--- src/rtl/dct_vdd2_ctrl.sv ---
// Sequencer for the VDD2 DCT domain: row writes into the stage-1 bank, stage-2 settle and output.
// Optional block/stall counters are enabled by defining DCT_CTRL_BLK_CNT_EN.
module dct_vdd2_ctrl #(
    parameter int unsigned SETTLE_CYCLES = 2,
    parameter int unsigned CNT_W         = 16
) (
    input  logic             clk,
    input  logic             rst,
    input  logic             in_valid,
    output logic             in_ready,
    input  logic             approx_req,
    output logic [7:0]       wr_en_entry [7:0],
    output logic [2:0]       row_idx,
    output logic             stage2_en,
    output logic             approx_en,
    output logic             out_valid,
    input  logic             out_ready,
    output logic             busy,
`ifdef DCT_CTRL_BLK_CNT_EN
    output logic [CNT_W-1:0] blk_cnt,
    output logic [CNT_W-1:0] stall_cnt,
`endif
    output logic             blk_done
);

    typedef enum logic [1:0] {StIdle, StFill, StSettle, StOutWait} state_e;

    localparam logic [7:0] SettleInit = 8'(SETTLE_CYCLES - 1);

    state_e     state;
    logic [2:0] row_ptr;
    logic [7:0] settle_cnt;
    logic       accept;
    logic       out_hs;

    assign in_ready = (state == StIdle) || (state == StFill);
    assign accept   = in_valid & in_ready;
    assign out_hs   = (state == StOutWait) & out_ready;
    assign row_idx  = row_ptr;
    assign busy     = (state != StIdle);

    // The bank captures data_in on the same edge the beat is accepted.
    always_comb begin
        for (int r = 0; r < 8; r++) begin
            wr_en_entry[r] = (accept && (row_ptr == 3'(r))) ? 8'hFF : 8'h00;
        end
    end

    always_ff @(posedge clk) begin
        if (rst) begin
            state      <= StIdle;
            row_ptr    <= 3'd0;
            settle_cnt <= 8'd0;
            approx_en  <= 1'b0;
            stage2_en  <= 1'b0;
            out_valid  <= 1'b0;
            blk_done   <= 1'b0;
        end else begin
            blk_done <= 1'b0;
            case (state)
                StIdle: begin
                    if (accept) begin
                        approx_en <= approx_req;
                        row_ptr   <= 3'd1;
                        state     <= StFill;
                    end
                end
                StFill: begin
                    if (accept) begin
                        if (row_ptr == 3'd7) begin
                            row_ptr    <= 3'd0;
                            settle_cnt <= SettleInit;
                            stage2_en  <= 1'b1;
                            state      <= StSettle;
                        end else begin
                            row_ptr <= row_ptr + 3'd1;
                        end
                    end
                end
                StSettle: begin
                    if (settle_cnt == 8'd0) begin
                        out_valid <= 1'b1;
                        state     <= StOutWait;
                    end else begin
                        settle_cnt <= settle_cnt - 8'd1;
                    end
                end
                StOutWait: begin
                    if (out_hs) begin
                        stage2_en <= 1'b0;
                        out_valid <= 1'b0;
                        blk_done  <= 1'b1;
                        state     <= StIdle;
                    end
                end
                default: state <= StIdle;
            endcase
        end
    end

`ifdef DCT_CTRL_BLK_CNT_EN
    always_ff @(posedge clk) begin
        if (rst) begin
            blk_cnt   <= '0;
            stall_cnt <= '0;
        end else begin
            if (out_hs) begin
                blk_cnt <= blk_cnt + CNT_W'(1);
            end
            // Saturates so a long stall never reads back as a short one.
            if ((state == StOutWait) && !out_ready && (stall_cnt != '1)) begin
                stall_cnt <= stall_cnt + CNT_W'(1);
            end
        end
    end
`endif

endmodule

--- config.mk ---
export PLATFORM = asap7
export DESIGN_NAME = dct_vdd2_ctrl
export DESIGN_NICKNAME = d
export VERILOG_FILES = /design/src/rtl/dct_vdd2_ctrl.sv
export SDC_FILE = /design/constraint.sdc
export NUM_CORES = 1
export LEC_CHECK = 0
export BUFFER_PORTS_ARGS = -buffer_cell BUFx2_ASAP7_75t_R
export CORE_ASPECT_RATIO = 2
export CORE_MARGIN = 1.5
export CORE_UTILIZATION = 46
export CORNER = BC
export DETAILED_ROUTE_END_ITERATION = 8
export PLACE_DENSITY_LB_ADDON = 0.15
export REMOVE_ABC_BUFFERS = 1
export SYNTH_ARGS = -nofsm -noshare
export SYNTH_HDL_FRONTEND = slang
export SYNTH_SLANG_ARGS = --single-unit
--- constraint.sdc ---
# times in ps, capacitances in fF
create_clock -name clk -period 230 [get_ports clk]
set_clock_uncertainty 5 [all_clocks]
set_input_delay 11.5 -clock clk [delete_from_list [all_inputs] [get_ports clk]]
set_output_delay 11.5 -clock clk [all_outputs]
set_load 1 [all_outputs]
==> results of run 1 <==
layout make-up:
class                      count  area (um2)
fill                         248        16.0
multi-input combinational     73        8.16
timing repair buffer          83        6.09
sequential                    17        4.96
tap                           64        1.87
inverter                      17       0.744
clock buffer                   4       0.452
worst max-delay path: cells and delay by family (launching register included):
kind / cells / cell delay, ps
AOI/OAI and AO/OA: 1 / 45
and+or+nand+nor: 3 / 89
DFF: 1 / 54
power groups by stage:
| stage | registers (mW) | logic, mW | clock network, mW |
|---|---|---|---|
| after global routing | 0.115 | 0.0376 | 0.0875 |
| after CTS | 0.115 | 0.0361 | 0.0852 |
| after detailed placement | 0.119 | 0.0349 | 0 |
| after global placement | 0.119 | 0.0347 | 0 |
| after floorplan | 0.120 | 0.0144 | 0 |
| final | 0.115 | 0.0355 | 0.0846 |
layout by cell type, fill, tap and decap left out, drive strengths merged:
master / instances
AND3: 8
AOI22: 1
NOR2: 3
AND5: 2
NAND3: 1
OAI21: 2
OR3: 6
AOI21: 3
OA33: 2
AO32: 2
AO21: 2
OR4: 6
AOI211: 4
XNOR2: 1
OA211: 4
DFFHQN: 17
INV: 17
AO211: 1
OR2: 1
OA21: 3
OR5: 1
AND2: 3
NAND2: 8
BUF: 87
AND4: 9
worst max-delay path by stage:
stage,slack (ps),to,cells after the start,startpoint
2_1_floorplan,39,settle_cnt[3],4,settle_cnt[5]
3_3_place_gp,31,settle_cnt[3],4,settle_cnt[5]
3_5_place_dp,28,settle_cnt[3],4,settle_cnt[5]
4_1_cts,27,settle_cnt[3],4,settle_cnt[5]
5_1_grt,20,settle_cnt[3],4,settle_cnt[5]
6_report,27,settle_cnt[3],4,settle_cnt[5]
per-layer routing:
| layer | part of all wire | vias to the layer above | global-route usage |
|---|---|---|---|
| M1 | - | 575 | - |
| M2 | 0.32 | 740 | 0.104 |
| M3 | 0.49 | 103 | 0.141 |
| M4 | 0.083 | 52 | 0.0194 |
| M5 | 0.10 | 0 | 0.0224 |
| M6 | 0 | 0 | 0 |
| M7 | 0 | - | 0 |
cell families after synthesis:
kind of cell | count (synthesis) | share of synthesized area
DFF | 17 | 0.270
and+or+nand+nor | 48 | 0.265
AOI/OAI and AO/OA | 24 | 0.170
buffers and inverters | 78 | 0.286
xor gates and xnor gates | 1 | 0.00872
metrics by stage:
step                power (mW)  cells  worst slack, ps  area [um2]
floorplan                0.135    107             38.8        13.9
detailed placement       0.154    251             28.5        21.6
CTS                      0.236    258             27.1        22.3
finish                   0.235    258             26.7        22.3
global route             0.240    258             19.5        22.3
global placement         0.154    251             30.6        21.6
sequential cells by signal (all words and copies together), names as in the netlist:
| name | cells |
|---|---|
| approx_en | 1 |
| blk_done | 1 |
| out_valid | 1 |
| row_idx | 3 |
| settle_cnt | 8 |
| stage2_en | 1 |
| state | 2 |
==> impl_metrics.py, run 1 <==
metrics = {
    "cts": {
        "cts.sinks": 17,
        "cts-buffers-inserted": 3,
        "clk_pin_slew_ps": 24,
        "cts-resized-gates": 0,
        "cts_tree": "built",
        "holdBufCountCts": 3,
        "clockBufferDepth": 2,
        "clockRootBuffer": "BUFx2",
        "post-cts-setup-buffers": 0,
        "clock_latency_ps": 34,
        "h-tree-depth": 1,
    },
    "synthesis": {
        "yosys_warnings": 1,
        "synth_area_um2": 18.4,
        "syn_avg_cell_area_um2": 0.109,
        "syn-instance-count": 168,
        "synth_seq_cells": 17,
        "synth.area.top_cells": "DFFHQNx1 27%, BUFx2 24%, AND4x1 5.0%",
        "synth_common_cells": "60 x BUFx2, 17 x DFFHQNx1, 17 x INVx1, 9 x AND4x1, 8 x NAND2x1",
        "synthArstFlopShare": 0,
        "yosysSeqAreaShare": 0.270,
        "synth_top_flop_cell": "DFFHQNx1",
        "yosysTopAreaCellShare": 0.270,
        "ys_types": 28,
        "synth_area_leader_cell": "DFFHQNx1",
        "synth_most_common_cell": "BUFx2",
    },
    "global_route": {
        "grt_pass1_vias": 1389,
        "grt_max_degree": 15,
        "grt.total_usage": 0.0597,
        "overflow": 0,
        "grt_first_pass_wirelength_um": 693,
    },
    "routing": {
        "drt-total-wl_um": 457,
        "first_iter_violations": 50,
        "wl_per_cell_um": 1.77,
        "wl_m4_um": 38,
        "routed-wl-m3_um": 226,
        "drt-vias-per-instance": 5.70,
        "drt-pass1-iter-count": 4,
        "drt-m2-wl_um": 145,
        "via_count": 1470,
        "antenna_left": 0,
        "drcViolationCount": 0,
    },
    "cells_and_area": {
        "syn2layout_area_growth_pct": 21.2,
        "fin_util": 0.582,
        "antennaDiodeCount": 0,
        "drive_gt1_frac": 0.536,
        "final_nets": 200,
    },
    "die": {
        "fp-row-count": 32,
        "die_h_um": 11.9,
        "start_util": 0.481,
        "die_x_um": 7.47,
        "dieArea_um2": 89.2,
        "core_area_um2": 38.3,
        "io_pins": 78,
    },
    "flow_run": {
        "max-cap-violations": 0,
    },
    "sta": {
        "slew_headroom": 0.737,
        "max_slew.worst_pin.slew_ps": 84.1,
        "fin_setup_tns_ps": 0,
        "rsz0062_at_grt": "no",
        "hold_violations": 0,
        "period_share": 0.884,
        "setup_viol": 0,
        "period_minus_slack_ps": 203,
        "fmax_ghz": 4.92,
        "drv_slew": 0,
        "holdWs_ps": 3.40,
    },
    "placement": {
        "numPortBuffers": 77,
        "gp_congestion": 0.486,
        "dp_hpwl_um": 395,
    },
    "setup_path": {
        "cp_max_fo": 9,
        "r2r-start": "settle_cnt[5]",
        "setup.worst_path.start_class": "flop",
        "crit_path_end_kind": "flop",
        "ff2ff_setup_slack_ps": 27,
        "cp.arrival_ps": 223,
        "required_ps": 249,
        "criticalPathCategory": "reg -> reg",
        "slowest_stage": "DFFHQNx1",
        "reg2reg_to": "settle_cnt[3]",
        "path_cells": "AND5x2 -> AOI211x1 -> OR4x1 -> NAND3x1",
        "cpPeakStageDelay_ps": 54,
        "r2r_cells": 4,
    },
    "power": {
        "power_leakage_nw": 14.5,
        "clkPwrFrac": 0.360,
        "p_per_area_mw_per_mm2": 10600,
        "p_seq_frac": 0.489,
        "irDropWorstVdd_v": 0.00494,
        "p_sw_frac": 0.250,
        "p_int_mw": 0.176,
        "combPwrFrac": 0.151,
        "switching_power_mw": 0.0588,
    },
    "run_status": {
        "status": "complete, no violations",
    },
    "hold_path": {
        "min_to": "approx_en",
        "hp-class": "in -> reg",
        "hold_depth": 4,
        "min_from": "approx_req",
    },
}
(Power assumes the default switching activity.)
==> run 2, diff against run 1 <==
ABC_AREA = 1   (was unset)
CORE_UTILIZATION = 48   (was 46)
==> run 2 against run 1 <==
  * Clock power decreased by 31%
  * Sequential share of layout area is 2.0 points lower
  * Combinational power increased by 6.5%
  * First-iteration DRC count shrank 82%
  * Wire length decreased by 0.44%
==> impl_metrics.py, run 2 <==
metrics = {
    "routing": {
        "first_iter_violations": 9,
        "drt-total-wl_um": 455,
        "wl_per_cell_um": 1.60,
        "via_count": 1402,
        "drt-vias-per-instance": 4.94,
        "drcViolationCount": 0,
        "antenna_left": 0,
        "drt-pass1-iter-count": 2,
    },
    "die": {
        "start_util": 0.500,
        "die_h_um": 12.2,
        "core_area_um2": 40.9,
        "fp-row-count": 33,
        "dieArea_um2": 93.1,
        "die_x_um": 7.61,
        "io_pins": 78,
    },
    "synthesis": {
        "synth_most_common_cell": "BUFx2",
        "synth.area.top_cells": "DFFHQNx1 24%, BUFx2 20%, NOR2x1 7.7%",
        "ys_types": 24,
        "yosys_warnings": 1,
        "synthArstFlopShare": 0,
        "synth_top_flop_cell": "DFFHQNx1",
        "yosysTopAreaCellShare": 0.243,
        "synth_common_cells": "56 x BUFx2, 18 x NOR2x1, 17 x DFFHQNx1, 17 x INVx1, 12 x AOI21x1",
        "synth_seq_cells": 17,
        "synth_area_leader_cell": "DFFHQNx1",
        "yosysSeqAreaShare": 0.243,
        "syn_avg_cell_area_um2": 0.108,
        "syn-instance-count": 189,
        "synth_area_um2": 20.4,
    },
    "setup_path": {
        "r2r-start": "state[1]",
        "cp_max_fo": 8,
        "crit_path_end_kind": "output port",
        "startpoint": "state[1]",
        "setup.worst_path.start_class": "flop",
        "reg2reg_to": "settle_cnt[7]",
        "cp.arrival_ps": 190,
        "ff2ff_setup_slack_ps": 44,
        "criticalPathCategory": "reg -> out",
        "required_ps": 214,
        "r2r_cells": 7,
    },
    "cells_and_area": {
        "instances_no_fill": 284,
        "syn2layout_area_growth_pct": 19.5,
        "final_nets": 224,
        "regMostFlops": "settle_cnt",
        "layout_common_cells": "86 x BUFx2, 18 x NOR2x1, 17 x INVx1, 17 x DFFHQNx1, 12 x AOI21x1",
        "largest_register_ffs": 8,
        "drive_gt1_frac": 0.555,
        "antennaDiodeCount": 0,
        "final_common_cell": "BUFx2",
    },
    "cts": {
        "clock_latency_ps": 32,
        "cts-resized-gates": 0,
        "cts.sinks": 17,
        "clk_pin_slew_ps": 21,
        "clockRootBuffer": "BUFx2",
        "cts-buffers-inserted": 3,
        "clockBufferDepth": 2,
        "post-cts-setup-buffers": 0,
        "h-tree-depth": 1,
        "cts_tree": "built",
    },
    "flow_run": {
        "max-cap-violations": 0,
    },
    "sta": {
        "drv_slew": 0,
        "period_minus_slack_ps": 207,
        "hold_violations": 0,
        "timing.final.ws_setup_ps": 23.5,
        "holdWs_ps": 3.85,
        "rsz0062_at_grt": "no",
        "setup_viol": 0,
        "fmax_ghz": 4.84,
        "fin_setup_tns_ps": 0,
        "slew_headroom": 0.670,
        "max_slew.worst_pin.slew_ps": 106,
        "period_share": 0.898,
    },
    "placement": {
        "numPortBuffers": 77,
        "dpl_worst_slack_ps": 41.8,
        "gp_congestion": 0.540,
        "dp.cells": 275,
        "dp_hpwl_um": 409,
    },
    "power": {
        "power_leakage_nw": 16.0,
        "irDropWorstVdd_v": 0.00272,
        "p_sw_frac": 0.270,
        "p_per_area_mw_per_mm2": 8630,
        "p_seq_frac": 0.545,
        "switching_power_mw": 0.0569,
        "clkPwrFrac": 0.276,
        "combPwrFrac": 0.179,
        "p_int_mw": 0.154,
    },
    "hold_path": {
        "hold_depth": 3,
        "min_from": "approx_req",
        "min_to": "approx_en",
        "hp-class": "in -> reg",
    },
    "global_route": {
        "grt_pass1_vias": 1387,
        "overflow": 0,
        "grt_first_pass_wirelength_um": 714,
        "grt.total_usage": 0.0592,
        "grt_max_degree": 14,
    },
    "run_status": {
        "status": "complete, no violations",
    },
}
[run 2: final cells by class]
| cell class | instances | area [um2] |
|---|---|---|
| Tap cell | 66 | 1.92 |
| Clock buffer | 4 | 0.292 |
| Multi-Input combinational cell | 95 | 10.2 |
| Inverter | 20 | 1.04 |
| Sequential cell | 17 | 4.96 |
| Timing Repair Buffer | 82 | 5.98 |
| Fill cell | 235 | 16.5 |
[run 2: cell families (layout without fill, tap and decap cells)]
family | Yosys count | count (layout) | synth area share
compound gates | 33 | 33 | 0.179
xor+xnor | 1 | 1 | 0.00785
buf+inv | 77 | 106 | 0.256
flops | 17 | 17 | 0.243
simple gates | 61 | 61 | 0.315
[run 2: timing repair]
action                                 4_1_cts  5_1_grt
hold buffers                                 5        0
endpoints found under the hold margin        4        0
setup endpoints to repair                    0        0
[run 2: per-layer routing]
metal	global-route usage	vias to the layer above	wire (um)	part of all wire
M1	-	594	-	-
M2	0.119	711	162	0.36
M3	0.126	88	218	0.48
M4	0.0239	9	64	0.14
M5	0.0164	0	9	0.020
M6	0	0	0	0
M7	0	-	0	0
[run 2: worst max-delay path by stage]
| stage | end | depth (start not counted) |
|---|---|---|
| 6_report | wr_en_entry[48] | 4 |
| 5_1_grt | wr_en_entry[48] | 4 |
| 2_1_floorplan | settle_cnt[1] | 7 |
| 3_3_place_gp | settle_cnt[7] | 7 |
| 3_5_place_dp | settle_cnt[7] | 7 |
| 4_1_cts | wr_en_entry[48] | 4 |
[run 2: through the flow]
stage	util	power, mW	instance area, um2
6_report	0.598	0.211	24.4
5_1_grt	0.598	0.218	24.4
4_1_cts	0.598	0.213	24.4
3_5_place_dp	0.581	0.156	23.8
3_3_place_gp	0.581	0.156	23.8
2_1_floorplan	-	0.140	16.2
[run 2: worst max-delay path, cell delays in order, from the launching register on]
cell,delay (ps)
DFFHQNx1,59
NAND2x2,27
NOR2x1,22
AND3x1,27
BUFx2,20
[run 2: power by group through the flow]
stage               logic (mW)  registers (mW)  clock network (mW)
floorplan               0.0206           0.119                   0
global placement        0.0363           0.119                   0
detailed placement      0.0364           0.119                   0
CTS                     0.0384           0.115              0.0596
global route            0.0399           0.115              0.0627
finish                  0.0378           0.115              0.0582
